===== config.mk =====
export PLATFORM = ihp-sg13g2
export DESIGN_NAME = booth_multiple_gen
export DESIGN_NICKNAME = d
export VERILOG_FILES = /design/src/rtl/booth_multiple_gen.sv
export SDC_FILE = /design/constraint.sdc
export NUM_CORES = 1
export LEC_CHECK = 0
export BUFFER_PORTS_ARGS = -buffer_cell sg13g2_buf_2
export CAP_MARGIN = 20
export CORE_MARGIN = 17
export CORE_UTILIZATION = 50
export CTS_CLUSTER_DIAMETER = 80
export DETAILED_ROUTE_END_ITERATION = 16
export GPL_ROUTABILITY_DRIVEN = 1
export PLACE_DENSITY = 0.86
export SLEW_MARGIN = 20
export SYNTH_ARGS = -nofsm -noshare
export SYNTH_HDL_FRONTEND = slang
export SYNTH_SLANG_ARGS = --single-unit
export TNS_END_PERCENT = 10

===== constraint.sdc =====
create_clock -name clk -period 3.17 [get_ports clk]
set_input_delay 0.317 -clock clk [delete_from_list [all_inputs] [get_ports clk]]
set_output_delay 0.317 -clock clk [all_outputs]
set_load 0.005 [all_outputs]

===== src/rtl/booth_multiple_gen.sv =====
// ---------------------------------------------------------------------------
// booth_multiple_gen
//
// Two-stage pipelined generator of the radix-8 MBE multiplicand multiples
// {1x, 2x, 3x, 4x} for the partial-product selectors. 1x, 2x and 4x are plain
// wiring on the extended operand. 3x needs a real carry chain, which is split:
// stage 1 adds the low SPLIT bits and registers the carry, and stage 2 finishes
// the upper slice. This keeps the full-width 3x adder out of any single cycle.
//
// Parameters
//   WIDTH   multiplicand width (>= 4)
//   SIGNED  0: zero-extend multiples, 1: sign-extend (two's complement x_in)
//   SPLIT   width of the low 3x slice added in stage 1 (1..WIDTH-1)
//
// Ports
//   clk        in   1          rising-edge clock
//   rst_n      in   1          asynchronous active-low reset
//   in_valid   in   1          x_in is valid
//   in_ready   out  1          block accepts x_in this cycle
//   x_in       in   WIDTH      multiplicand
//   out_valid  out  1          x_1..x_4 are valid
//   out_ready  in   1          consumer takes the outputs this cycle
//   x_1..x_4   out  WIDTH+3    1x, 2x, 3x, 4x of the extended multiplicand
// ---------------------------------------------------------------------------
module booth_multiple_gen #(
    parameter int WIDTH  = 24,
    parameter bit SIGNED = 1'b0,
    parameter int SPLIT  = WIDTH / 2
) (
    input  logic               clk,
    input  logic               rst_n,
    input  logic               in_valid,
    output logic               in_ready,
    input  logic [WIDTH-1:0]   x_in,
    output logic               out_valid,
    input  logic               out_ready,
    output logic [WIDTH+2:0]   x_1,
    output logic [WIDTH+2:0]   x_2,
    output logic [WIDTH+2:0]   x_3,
    output logic [WIDTH+2:0]   x_4
);

    localparam int XW = WIDTH + 3;    // width of every multiple
    localparam int HW = XW - SPLIT;   // width of the upper 3x slice

    // Stage 1 state
    logic              s1_valid;
    logic [XW-1:0]     s1_ext;
    logic [SPLIT:0]    s1_lo;         // low 3x slice, MSB is the carry into the upper slice

    // Handshake
    logic              s2_adv;
    logic              s1_adv;
    logic              accept;

    // Stage 1 combinational inputs
    logic [XW-1:0]     ext_in;
    logic [SPLIT-1:0]  dbl_lo_in;     // low SPLIT bits of 2*x_in
    logic [SPLIT:0]    lo_in;

    // Stage 2 combinational
    logic [HW-1:0]     hi_sum;

    // A slot moves forward when the output register is empty or being
    // emptied; in_ready never looks at in_valid, so there is no
    // combinational in->out path.
    assign s2_adv   = !out_valid || out_ready;
    assign s1_adv   = s1_valid && s2_adv;
    assign in_ready = !s1_valid || s2_adv;
    assign accept   = in_valid && in_ready;

    // Low SPLIT bits of {x_in, 1'b0}; with SPLIT == 1 this is just the shifted-in zero.
    generate
        if (SPLIT == 1) begin : g_dbl_lo_one
            assign dbl_lo_in = 1'b0;
        end else begin : g_dbl_lo_wide
            assign dbl_lo_in = {x_in[SPLIT-2:0], 1'b0};
        end
    endgenerate

    // NOTE: every variable written here gets a value on every path, so no latch is inferred.
    always_comb begin
        ext_in = SIGNED ? {{3{x_in[WIDTH-1]}}, x_in} : {3'b000, x_in};
        lo_in  = {1'b0, x_in[SPLIT-1:0]} + {1'b0, dbl_lo_in};
        // Upper slice of ext + (ext << 1) plus the stage-1 carry, truncated to HW bits.
        // (ext << 1)[XW-1:SPLIT] is ext[XW-2:SPLIT-1].
        hi_sum = s1_ext[XW-1:SPLIT] + s1_ext[XW-2:SPLIT-1]
               + {{(HW-1){1'b0}}, s1_lo[SPLIT]};
    end

    // Stage 1: capture the extended operand and the low 3x slice at accept.
    // NOTE: sequential state uses non-blocking assignments so every register samples pre-edge values.
    always_ff @(posedge clk or negedge rst_n) begin
        if (!rst_n) begin
            s1_valid <= 1'b0;
            // NOTE: data registers are reset too, so a stage never exposes stale or X data after reset.
            s1_ext   <= '0;
            s1_lo    <= '0;
        end else begin
            // When in_ready is high, S1 is either empty or handing its entry on.
            if (in_ready) begin
                s1_valid <= in_valid;
            end
            if (accept) begin
                s1_ext <= ext_in;
                s1_lo  <= lo_in;
            end
        end
    end

    // Stage 2: output registers. They hold bit-stable during a stall and keep
    // their last value after a drain.
    always_ff @(posedge clk or negedge rst_n) begin
        if (!rst_n) begin
            out_valid <= 1'b0;
            x_1       <= '0;
            x_2       <= '0;
            x_3       <= '0;
            x_4       <= '0;
        end else begin
            if (s2_adv) begin
                out_valid <= s1_valid;
            end
            if (s1_adv) begin
                x_1 <= s1_ext;
                x_2 <= {s1_ext[XW-2:0], 1'b0};
                x_3 <= {hi_sum, s1_lo[SPLIT-1:0]};
                x_4 <= {s1_ext[XW-3:0], 2'b00};
            end
        end
    end

endmodule


===== ihp-sg13g2_excerpts/config.mk =====
# From ihp-sg13g2/config.mk (excerpt)
# The design's config.mk overrides what is set with ?=.
export DONT_USE_CELLS += \
sg13g2_lgcp_1 \
sg13g2_sighold \
sg13g2_slgcp_1 \
sg13g2_dfrbp_2
export IO_PLACER_V ?= Metal2
export IO_PLACER_H ?= Metal3
export MIN_ROUTING_LAYER    ?= Metal2
export MAX_ROUTING_LAYER    ?= Metal5

===== ihp-sg13g2_excerpts/tech.lef =====
# From ihp-sg13g2/lef/sg13g2_tech.lef (excerpt)
LAYER Metal2
  TYPE ROUTING ;
  DIRECTION VERTICAL ;
  PITCH 0.48 ;
  WIDTH 0.20 ;
END Metal2
LAYER Metal3
  TYPE ROUTING ;
  DIRECTION HORIZONTAL ;
  PITCH 0.42 ;
  WIDTH 0.20 ;
END Metal3
LAYER Metal4
  TYPE ROUTING ;
  DIRECTION VERTICAL ;
  PITCH 0.48 ;
  WIDTH 0.20 ;
END Metal4
LAYER Metal5
  TYPE ROUTING ;
  DIRECTION HORIZONTAL ;
  PITCH 0.42 ;
  WIDTH 0.20 ;
END Metal5
# From ihp-sg13g2/lef/sg13g2_stdcell.lef (excerpt)
SITE CoreSite
  CLASS CORE ;
  SIZE 0.48 BY 3.78 ;
END CoreSite

===== ihp-sg13g2_excerpts/setRC.tcl =====
# From ihp-sg13g2/setRC.tcl (excerpt)
# Resistance in kohm and capacitance in pF, per um of wire. Final timing uses extracted values instead.
set_layer_rc -layer Metal2 -resistance 2.53519E-03 -capacitance 1.69121E-04
set_layer_rc -layer Metal3 -resistance 1.54329E-03 -capacitance 1.82832E-04
set_layer_rc -layer Metal4 -resistance 6.31424E-04 -capacitance 1.66454E-04
set_layer_rc -layer Metal5 -resistance 6.84051E-04 -capacitance 8.57431E-05
set_wire_rc -signal -resistance 2.07259E-03 -capacitance 1.73072E-04
set_wire_rc -clock -resistance 2.48603E-03 -capacitance 1.44812E-04

===== ihp-sg13g2_excerpts/cells.lib =====
/* Excerpt of the cell library that the flow read, with its values unchanged. It holds, for a
   selection of cell families, the type with the most total area after synthesis (run 1). It also
   covers part of the worst setup path after layout (run 1). Some of that path's arcs have their
   delay table, with only the index points near the path's slews and loads. Where several tables fit
   an arc's edges, the slowest sets its delay; tables that set no delay on this path are left out.
   The other tables are samples, cut to their first index points. Everything else is left out. */
/* ihp-sg13g2/lib/sg13g2_stdcell_typ_1p20V_25C.lib */
library (sg13g2_stdcell_typ_1p20V_25C) {
  delay_model : table_lookup;
  capacitive_load_unit (1,pf);
  leakage_power_unit : "1pW";
  time_unit : "1ns";
  voltage_unit : "1V";
  nom_temperature : 25;
  nom_voltage : 1.2;
  operating_conditions (sg13g2_stdcell_typ_1p20V_25C) {
    process : 1;
    temperature : 25;
    voltage : 1.2;
  }
  power_lut_template (POWER_7x7ds1) {
    variable_1 : input_transition_time;
    variable_2 : total_output_net_capacitance;
  }
  lu_table_template (TIMING_DELAY_7x7ds1) {
    variable_1 : input_net_transition;
    variable_2 : total_output_net_capacitance;
  }
  power_lut_template (passive_POWER_7x1ds1) {
    variable_1 : input_transition_time;
  }
  cell (sg13g2_a21o_2) {
    area : 14.5152;
    pin (X) {
      direction : "output";
      function : "((A1*A2)+B1)";
      max_capacitance : 0.6;
      timing () {
        related_pin : "B1";
        timing_sense : positive_unate;
        timing_type : combinational;
        when : "(A1 * !A2)";
        cell_rise (TIMING_DELAY_7x7ds1) {
          index_1 ("0.0186, 0.0966, 0.174");
          index_2 ("0.001, 0.0468");
          values ( \
            "0.0559497, 0.12724", \
            "0.0929691, 0.166065", \
            "0.116477, 0.192599" \
          );
        }
      }
    }
    pin (A1) {
      direction : "input";
      capacitance : 0.00289873;
    }
    pin (A2) {
      direction : "input";
      capacitance : 0.00289238;
    }
    pin (B1) {
      direction : "input";
      capacitance : 0.00274853;
    }
  }
  cell (sg13g2_a221oi_1) {
    area : 14.5152;
    pin (Y) {
      direction : "output";
      function : "!((A1*A2)+(B1*B2)+C1)";
      max_capacitance : 0.3;
      timing () {
        related_pin : "B2";
        timing_sense : negative_unate;
        timing_type : combinational;
        when : "(A1 * !A2 * B1 * !C1)";
        cell_rise (TIMING_DELAY_7x7ds1) {
          index_1 ("0.0186, 0.0966, 0.174");
          index_2 ("0.001, 0.0234");
          values ( \
            "0.107336, 0.3069", \
            "0.136267, 0.33759", \
            "0.157489, 0.364341" \
          );
        }
      }
    }
    pin (A1) {
      direction : "input";
      capacitance : 0.00296655;
    }
    pin (A2) {
      direction : "input";
      capacitance : 0.00300247;
    }
    pin (B1) {
      direction : "input";
      capacitance : 0.00292453;
    }
    pin (B2) {
      direction : "input";
      capacitance : 0.00302059;
    }
    pin (C1) {
      direction : "input";
      capacitance : 0.0028559;
    }
  }
  cell (sg13g2_buf_1) {
    area : 7.2576;
    cell_leakage_power : 110.317;
    pin (X) {
      direction : "output";
      function : "A";
      max_capacitance : 0.3;
      timing () {
        related_pin : "A";
        timing_sense : positive_unate;
        timing_type : combinational;
        cell_rise (TIMING_DELAY_7x7ds1) {
          index_1 ("0.0186, 0.0966, 0.174");
          index_2 ("0.001, 0.0234, 0.039");
          values ( \
            "0.0497009, 0.115315, 0.158891", \
            "0.0829743, 0.149228, 0.192875", \
            "0.103788, 0.170779, 0.214343" \
          );
        }
      }
    }
    pin (A) {
      direction : "input";
      capacitance : 0.00226339;
    }
  }
  cell (sg13g2_dfrbpq_1) {
    area : 48.9888;
    cell_leakage_power : 510.516;
    pin (Q) {
      direction : "output";
      function : "IQ";
      max_capacitance : 0.3;
      timing () {
        related_pin : "CLK";
        timing_sense : non_unate;
        timing_type : rising_edge;
        cell_rise (TIMING_DELAY_7x7ds1) {
          index_1 ("0.0186, 0.0966, 0.174");
          index_2 ("0.0234, 0.039");
          values ( \
            "0.221556, 0.264872", \
            "0.259702, 0.303134", \
            "0.28525, 0.328671" \
          );
        }
      }
    }
    pin (CLK) {
      direction : "input";
      capacitance : 0.00276968;
      internal_power () {
        rise_power (passive_POWER_7x1ds1) {
          index_1 ("0.0186, 0.0966");
          values ( \
            "0.0110468, 0.0106605" \
          );
        }
      }
    }
    pin (D) {
      direction : "input";
      capacitance : 0.00141962;
    }
    pin (RESET_B) {
      direction : "input";
      capacitance : 0.00508666;
    }
    ff (IQ,IQN) {
      clear : "RESET_B'";
      clocked_on : "CLK";
      next_state : "D";
    }
  }
  cell (sg13g2_mux2_1) {
    area : 18.144;
    cell_leakage_power : 246.339;
    pin (X) {
      direction : "output";
      function : "(!S*A0)+(S*A1)";
      max_capacitance : 0.3;
      internal_power () {
        related_pin : "S";
        rise_power (POWER_7x7ds1) {
          index_1 ("0.0186, 0.0966, 0.174");
          index_2 ("0.001, 0.0234");
          values ( \
            "0.00907677, 0.00945737", \
            "0.00898543, 0.00934673", \
            "0.00895423, 0.00924473" \
          );
        }
      }
    }
    pin (A0) {
      direction : "input";
      capacitance : 0.00278055;
    }
    pin (A1) {
      direction : "input";
      capacitance : 0.00288461;
    }
    pin (S) {
      direction : "input";
      capacitance : 0.00505031;
    }
  }
  cell (sg13g2_o21ai_1) {
    area : 9.072;
    cell_leakage_power : 126.64;
    pin (Y) {
      direction : "output";
      function : "!((A1+A2)*B1)";
      max_capacitance : 0.3;
      timing () {
        related_pin : "A2";
        timing_sense : negative_unate;
        timing_type : combinational;
        cell_rise (TIMING_DELAY_7x7ds1) {
          index_1 ("0.0186, 0.0966");
          index_2 ("0.001, 0.0234, 0.039");
          values ( \
            "0.0584838, 0.216364, 0.323736", \
            "0.0878974, 0.251992, 0.359716" \
          );
        }
      }
    }
    pin (A1) {
      direction : "input";
      capacitance : 0.00337155;
    }
    pin (A2) {
      direction : "input";
      capacitance : 0.0033406;
    }
    pin (B1) {
      direction : "input";
      capacitance : 0.00320963;
    }
  }
  cell (sg13g2_xor2_1) {
    area : 14.5152;
    pin (X) {
      direction : "output";
      function : "(A^B)";
      max_capacitance : 0.3;
      timing () {
        related_pin : "B";
        timing_sense : positive_unate;
        timing_type : combinational;
        when : "!A";
        cell_fall (TIMING_DELAY_7x7ds1) {
          index_1 ("0.0186, 0.0966, 0.174");
          index_2 ("0.001, 0.0234, 0.039");
          values ( \
            "0.0809645, 0.141876, 0.177067", \
            "0.112178, 0.174534, 0.210026", \
            "0.133433, 0.197358, 0.233275" \
          );
        }
      }
    }
    pin (A) {
      direction : "input";
      capacitance : 0.00574527;
    }
    pin (B) {
      direction : "input";
      capacitance : 0.00513561;
    }
  }
}

### Use of the excerpt's cells after synthesis (run 1)

Instances and area:

| cell type | number | area (sq um) |
|---|---|---|
| dfrbpq_1 | 87 | 4262.0 |
| mux2_1 | 45 | 816.5 |
| buf_1 | 86 | 624.2 |
| o21ai_1 | 53 | 480.8 |
| a221oi_1 | 7 | 101.6 |
| xor2_1 | 4 | 58.1 |
| a21o_2 | 2 | 29.0 |
| types not in the excerpt (26) | 194 | 1953.9 |
| total | 478 | 8326.1 |

### Worst setup path after layout (run 1), arc by arc

Extracted parasitics: loads include the wires, and delays are computed at the effective capacitance, not at the whole load.

| launch | value |
|---|---|
| kind | register to register |
| launch clock arrival | 0.3331 ns |

Arcs:

| cell type | pins | transitions | input wire delay (ns) | input slew (ns) | load (pF) | cell delay (ns) |
|---|---|---|---|---|---|---|
| dfrbpq_1 | CLK -> Q | rise -> rise | 0.0000 | 0.0334 | 0.0277 | 0.2406 |
| buf_1 | A -> X | rise -> rise | 0.0002 | 0.1180 | 0.0264 | 0.1634 |
| a21o_2 | B1 -> X | rise -> rise | 0.0003 | 0.1140 | 0.0085 | 0.1103 |
| a21oi_1 | A2 -> Y | rise -> fall | 0.0001 | 0.0355 | 0.0070 | 0.0757 |
| a221oi_1 | B2 -> Y | fall -> rise | 0.0001 | 0.0737 | 0.0208 | 0.3048 |
| a221oi_1 | A2 -> Y | rise -> fall | 0.0003 | 0.3143 | 0.0076 | 0.1836 |
| xor2_1 | B -> X | fall -> fall | 0.0001 | 0.1253 | 0.0052 | 0.1318 |
| o21ai_1 | A2 -> Y | fall -> rise | 0.0000 | 0.0737 | 0.0064 | 0.1185 |

| end of the path | value |
|---|---|
| arrival | 1.6629 ns |
| data required time | 3.3649 ns |
| setup slack | 1.7020 ns |

==> results of run 1 <==
==> cell families (layout without fill, tap and decap cells) <==
family,after synthesis,in the layout,synth area share (%)
compound gates,90,90,10.85
xor+xnor,27,27,4.707
buf+inv,106,210,11.00
flops,87,87,51.19
mux,45,45,9.806
other cells,1,10,0.08717
simple gates,122,122,12.36
==> cells in the mapped netlist <==
master	instances	area, µm²
nand2_1	55	399.2
nand2b_1	7	63.50
buf_1	86	624.2
nor2_1	15	108.9
buf_16	3	136.1
nand2_2	1	10.89
a21o_2	2	29.03
a21o_1	8	101.6
a21oi_1	15	136.1
and2_1	7	63.50
a22oi_1	5	54.24
nor4_1	1	10.89
or2_2	1	10.89
buf_8	2	47.17
o21ai_1	53	480.8
xor2_1	4	58.06
inv_2	1	7.258
tielo	1	7.258
a221oi_1	7	101.6
mux2_1	45	816.5
xnor2_1	23	333.8
nand3_1	11	99.79
or2_1	1	9.072
nor2b_1	5	45.36
buf_2	7	63.50
dfrbpq_1	87	4262
nand3b_1	3	38.10
inv_1	7	38.10
nand4_1	4	43.55
or4_1	3	43.55
and4_1	1	14.52
and3_1	1	12.70
nor3_1	6	54.43
==> placed cells by master (no fill, tap or decap), types with 2 or more instances in the layout <==
| master | count |
|---|---|
| buf_8 | 16 |
| xor2_1 | 4 |
| o21ai_1 | 53 |
| a22oi_1 | 5 |
| a21oi_1 | 15 |
| nor2b_1 | 5 |
| a21o_2 | 2 |
| or4_1 | 3 |
| a221oi_1 | 7 |
| dfrbpq_1 | 87 |
| inv_1 | 16 |
| nor3_1 | 6 |
| buf_2 | 127 |
| and2_1 | 7 |
| tielo | 10 |
| mux2_1 | 45 |
| nand2_1 | 55 |
| xnor2_1 | 23 |
| nand3_1 | 11 |
| nand4_1 | 4 |
| nand2b_1 | 7 |
| nand3b_1 | 3 |
| nor2_1 | 15 |
| buf_1 | 49 |
| a21o_1 | 8 |
==> critical path, stage by stage, from the launching register on <==
cell	delay, ns
dfrbpq_1	0.24
buf_1	0.16
a21o_2	0.11
a21oi_1	0.08
a221oi_1	0.30
a221oi_1	0.18
xor2_1	0.13
o21ai_1	0.12
==> worst max path at each step <==
stage | cells past startpoint | end
after detailed placement | 7 | x_3[4]
after global placement | 7 | x_1[7]
after floorplan | 5 | s1_ext[8]
after global routing | 7 | x_3[21]
after CTS | 7 | x_3[21]
final | 7 | x_3[21]
==> state kept, by name (all words and copies together), names as in the netlist <==
signal     cells
x_1           24
s1_ext        23
x_3           25
s1_valid       1
s1_lo         13
out_valid      1
==> cell type report <==
| type | instances | share of cell area [%] |
|---|---|---|
| flip-flops and latches | 87 | 45.01 |
| multi-input cells | 284 | 33.17 |
| repair buffers | 176 | 15.92 |
| clock buffers | 17 | 4.139 |
| tie cells | 10 | 0.7664 |
| clock inverters | 9 | 0.5173 |
| inverters | 8 | 0.4790 |
==> where the power goes <==
group	internal (mW)	switching, mW
registers	1.79	0.119
clock network	0.389	0.281
logic	0.345	0.295
==> routing by layer <==
metal   global-route usage, %  vias to the layer above
Metal1                      -                     1835
Metal2                  19.75                     1582
Metal3                  12.35                       45
Metal4                0.06874                        0
Metal5                      0                        -
==> metrics by stage <==
stage	cells	hold slack, ns	cell area [µm²]
3_3_place_gp	565	0.2713	9028
6_report	591	0.1513	9469
5_1_grt	591	0.1261	9469
4_1_cts	591	0.1417	9469
3_5_place_dp	565	0.2772	9028
2_1_floorplan	487	0.2621	8392
==> flow_metrics.py, run 1 <==
metrics = {
    "cts": {
        "cts_buffers": 17,
        "path_clk_slew_ns": 0.03,
        "cts_max_level": 4,
        "cts.path.max_buffers": 2,
        "cts_root_buf": "buf_4",
        "hold_buffers": 0,
        "cts_sinks": 87,
        "cts_resized": 0,
        "postCtsSetupBuffers": 0,
        "cts_tree": "done",
        "clk_latency_ns": 0.33,
    },
    "floorplanning": {
        "io_pins": 138,
        "taps": 0,
        "die_area_mm2": 0.02658,
        "dieWidth_um": 163.0,
        "die_h_um": 163.0,
        "rows": 33,
        "start_util_pct": 51.89,
        "core_area_mm2": 0.01605,
    },
    "synthesis": {
        "postSynthAreaPerCell_um2": 17.42,
        "ys_seq_area_share_pct": 51.19,
        "postSynthCellCount": 478,
        "syn_area_mm2": 0.008326,
        "ys_ff_latch": 87,
        "ys_warn_count": 1,
        "synth_cell_type_count": 33,
    },
    "status": {
        "status": "finished with violations",
        "violations": "fanout limit",
    },
    "hold_path": {
        "min_path_type": "in2reg",
        "min_from": "x_in[22]",
        "hold_depth": 3,
        "min_to": "s1_ext[22]",
    },
    "grt": {
        "grt_pass1_wl_um": 23770,
        "grt_pass1_vias": 3556,
        "overflow": 0,
        "antenna_found_initial": 0,
        "grt_max_degree": 17,
        "gr-usage-all-layers_pct": 7.837,
    },
    "setup_path": {
        "r2r-end": "x_3[21]",
        "end_kind": "register",
        "path_class": "reg2reg",
        "r2r_slack_ns": 1.70,
        "worstSetupStartpointType": "register",
        "worstPathArrival_ns": 1.66,
        "worst_r2r_startpoint": "s1_ext[12]",
        "critical_path_required_ns": 3.36,
        "cp-startpoint": "s1_ext[12]",
        "worstRegToRegCells": 7,
        "cp_max_fo": 7,
    },
    "power": {
        "total_power_mw": 3.224,
        "leakagePower_nw": 474.2,
        "power.density_mw_per_mm2": 340.5,
        "ir_drop_mv": 4.804,
    },
    "place": {
        "io_buffers": 127,
        "place_congestion": 0.5284,
        "post-place-ws_ns": 1.547,
        "dp_hpwl_um": 12430,
    },
    "detailed_routing": {
        "dr_total_vias": 3462,
        "drt-wirelength-per-cell_um": 26.35,
        "antenna_left": 0,
        "drt-initial-drc-count": 202,
        "wl_metal4_um": 297,
        "top_layer": "Metal4",
        "viasPerCell": 5.858,
        "totalWireLength_um": 15570,
        "wl_metal3_um": 7026,
        "drt_first_pass_iters": 4,
        "drc_errors": 0,
        "wl_metal2_um": 8249,
    },
    "timing": {
        "final_max_slew_viol_count": 0,
        "rsz0062_at_grt": "false",
        "setup_ws_ns": 1.702,
        "fmax_ghz": 0.6812,
        "period_share_pct": 46.31,
        "fin_setup_tns_ns": 0,
        "max_slew_margin_pct": 85.27,
        "clock_skew_ns": 0.003054,
        "fanout_violations": 1,
        "post-route-min-period_ns": 1.468,
        "hold_viol_final": 0,
        "worst_pin_slew_ns": 0.3694,
        "setup_viol": 0,
    },
    "layout": {
        "multi_input_comb_area_mm2": 0.003141,
        "drive_gt1_share_pct": 25.21,
        "seq_area_mm2": 0.004262,
        "diodes": 0,
        "utilization_pct": 59.01,
        "area_growth_pct": 13.73,
        "final_nets": 612,
        "fillers": 833,
    },
    "run": {
        "maxCapViolations": 0,
    },
}
Power figures use the tool's default switching activity.
==> inputs of run 2 (changes only) <==
--- a/config.mk
+++ b/config.mk
@@ -8,11 +8,11 @@
 export BUFFER_PORTS_ARGS = -buffer_cell sg13g2_buf_2
 export CAP_MARGIN = 20
 export CORE_MARGIN = 17
-export CORE_UTILIZATION = 50
+export CORE_UTILIZATION = 48
 export CTS_CLUSTER_DIAMETER = 80
 export DETAILED_ROUTE_END_ITERATION = 16
 export GPL_ROUTABILITY_DRIVEN = 1
-export PLACE_DENSITY = 0.86
+export PLACE_DENSITY = 0.87
 export SLEW_MARGIN = 20
 export SYNTH_ARGS = -nofsm -noshare
 export SYNTH_HDL_FRONTEND = slang
==> constraint.sdc (replaced) <==
create_clock -name clk -period 1.3 [get_ports clk]
set_input_delay 0.13 -clock clk [delete_from_list [all_inputs] [get_ports clk]]
set_output_delay 0.13 -clock clk [all_outputs]
set_load 0.005 [all_outputs]
==> run 2 against run 1 <==
  * The run still ends with fanout limit unresolved
  * Critical endpoint is now x_3[24]
  * Cell count rose by 4.9%
  * Maximum frequency rose by 22%
  * Critical path type unchanged
  * Register-to-register slack got worse by 1.6 ns
  * Worst hold slack got worse by 0.12 ns
  * First-iteration DRC count rose by 25%
  * Via count rose by 7.0%
  * Clock-buffer cell count did not move
  * Cell area rose by 4.2%
==> flow_metrics.py, run 2 (synthesized netlist as in run 1, its figures left out) <==
metrics = {
    "grt": {
        "grt_use_metal2_pct": 20.24,
        "grt_util_metal3_pct": 12.35,
        "overflow": 0,
        "grt_max_degree": 17,
        "grt.busiest_layer": "Metal2",
        "gr-usage-all-layers_pct": 7.982,
        "grt_pass1_wl_um": 25320,
        "metal4_usage_pct": 0.3286,
        "antenna_found_initial": 0,
        "grt_pass1_vias": 3803,
    },
    "floorplanning": {
        "die_h_um": 165.7,
        "core_area_mm2": 0.01684,
        "die_area_mm2": 0.02746,
        "rows": 34,
        "io_pins": 138,
        "start_util_pct": 49.44,
        "dieWidth_um": 165.7,
        "taps": 0,
    },
    "timing": {
        "fin_setup_tns_ns": 0,
        "fanout_violations": 1,
        "clock_skew_ns": 0.006384,
        "hold_viol_final": 0,
        "setup_ws_ns": 0.09867,
        "setup_viol": 0,
        "period_share_pct": 92.41,
        "fmax_ghz": 0.8324,
        "worst_pin_slew_ns": 0.2719,
        "post-route-min-period_ns": 1.201,
        "max_slew_margin_pct": 89.16,
        "final_max_slew_viol_count": 0,
        "hold-worst-slack_ns": 0.02804,
        "rsz0062_at_grt": "true",
    },
    "hold_path": {
        "min_path_type": "in2reg",
        "hold_depth": 3,
    },
    "cts": {
        "clk_latency_ns": 0.34,
        "cts_max_level": 4,
        "cts_tree": "done",
        "path_clk_slew_ns": 0.03,
        "cts.path.max_buffers": 2,
        "cts_sinks": 87,
        "cts_buffers": 17,
        "cts_root_buf": "buf_4",
    },
    "place": {
        "post-place-ws_ns": -0.003048,
        "io_buffers": 127,
        "post_dp_cell_area_mm2": 0.009168,
        "dp_hpwl_um": 12680,
        "place_congestion": 0.5436,
        "dp_cells": 577,
    },
    "detailed_routing": {
        "drc_errors": 0,
        "antenna_left": 0,
        "wl_metal2_um": 8610,
        "totalWireLength_um": 16420,
        "dr_total_vias": 3703,
        "wl_metal4_um": 561,
        "viasPerCell": 5.973,
        "wl_metal3_um": 7227,
        "drt_first_pass_iters": 4,
        "drt-wirelength-per-cell_um": 26.48,
        "drt-initial-drc-count": 252,
    },
    "layout": {
        "stdcell_count": 620,
        "layout_commonest_cell": "buf_2",
        "largestRegisters": "x_3 x25, x_1 x24, s1_ext x23",
        "final_cell_mix": "buf_2 (136), dfrbpq_1 (86), nand2_1 (55)",
        "fin_area_mm2": 0.009865,
        "drive_gt1_share_pct": 26.13,
        "top_register": "x_3",
        "diodes": 0,
        "largest_reg_flops": 25,
        "area_growth_pct": 18.48,
        "final_nets": 641,
    },
    "setup_path": {
        "critical_path_required_ns": 1.51,
        "worstRegToRegCells": 8,
        "path_class": "reg2reg",
        "cp_max_fo": 7,
        "r2r_slack_ns": 0.1,
        "worstPathArrival_ns": 1.41,
        "worstSetupStartpointType": "register",
        "end_kind": "register",
    },
    "power": {
        "ir_drop_mv": 6.028,
        "leakagePower_nw": 510.4,
        "power.density_mw_per_mm2": 805.6,
    },
    "status": {
        "violations": "fanout limit",
        "status": "finished with violations",
    },
    "run": {
        "maxCapViolations": 0,
    },
}
## run 2: routing by layer
metal	share of wire, %	vias up
Metal5	0.12	-
Metal4	3.4	3
Metal3	44	101
Metal2	52	1708
Metal1	-	1891
## run 2: through the flow
| step | power (mW) | utilization, % |
|---|---|---|
| 4_1_cts | 7.980 | 58.41 |
| 2_1_floorplan | 5.597 | - |
| 6_report | 7.947 | 58.58 |
| 3_5_place_dp | 6.311 | 54.44 |
| 5_1_grt | 8.301 | 58.58 |
| 3_3_place_gp | 6.257 | 54.44 |
## run 2: final cells by class
cell class              instances  area, µm²
repair buffers                205       1901
flip-flops and latches         87       4264
fillers                       855       6976
inverters                       8      45.36
clock inverters                 9      48.99
multi-input cells             284       3141
tie cells                      10      72.58
clock buffers                  17      391.9
## run 2: path summary, 6_finish.rpt
check,startpoint,end
setup / recovery,s1_ext[13],x_3[24]
hold reg to reg,s1_lo[6],s1_lo[6]
hold / removal,x_in[10],s1_ext[10]
setup reg to reg,s1_ext[13],x_3[24]
max in group asynchronous,rst_n,x_1[11]
min in group asynchronous,rst_n,s1_ext[17]
## run 2: timing repair
item / 4_1_cts / 5_1_grt
resized for setup: 0 / 1
hold buffers: 13 / 1
gates cloned: 0 / 0
endpoints found under the hold margin: 13 / 1
pin swaps: 1 / 2
setup endpoints to repair: 1 / 4
setup buffers: 2 / 1
## run 2: critical path: stages (launching register included)
cell	delay [ns]
dfrbpq_1	0.25
a21o_1	0.16
a21o_2	0.11
nand2_2	0.05
a221oi_1	0.15
buf_2	0.14
buf_1	0.09
nor3_1	0.04
o21ai_1	0.09
## run 2: report_power, final
part | internal (mW) | switching, mW
clock | 0.949 | 0.686
combinational | 0.891 | 0.745
sequential | 4.38 | 0.299
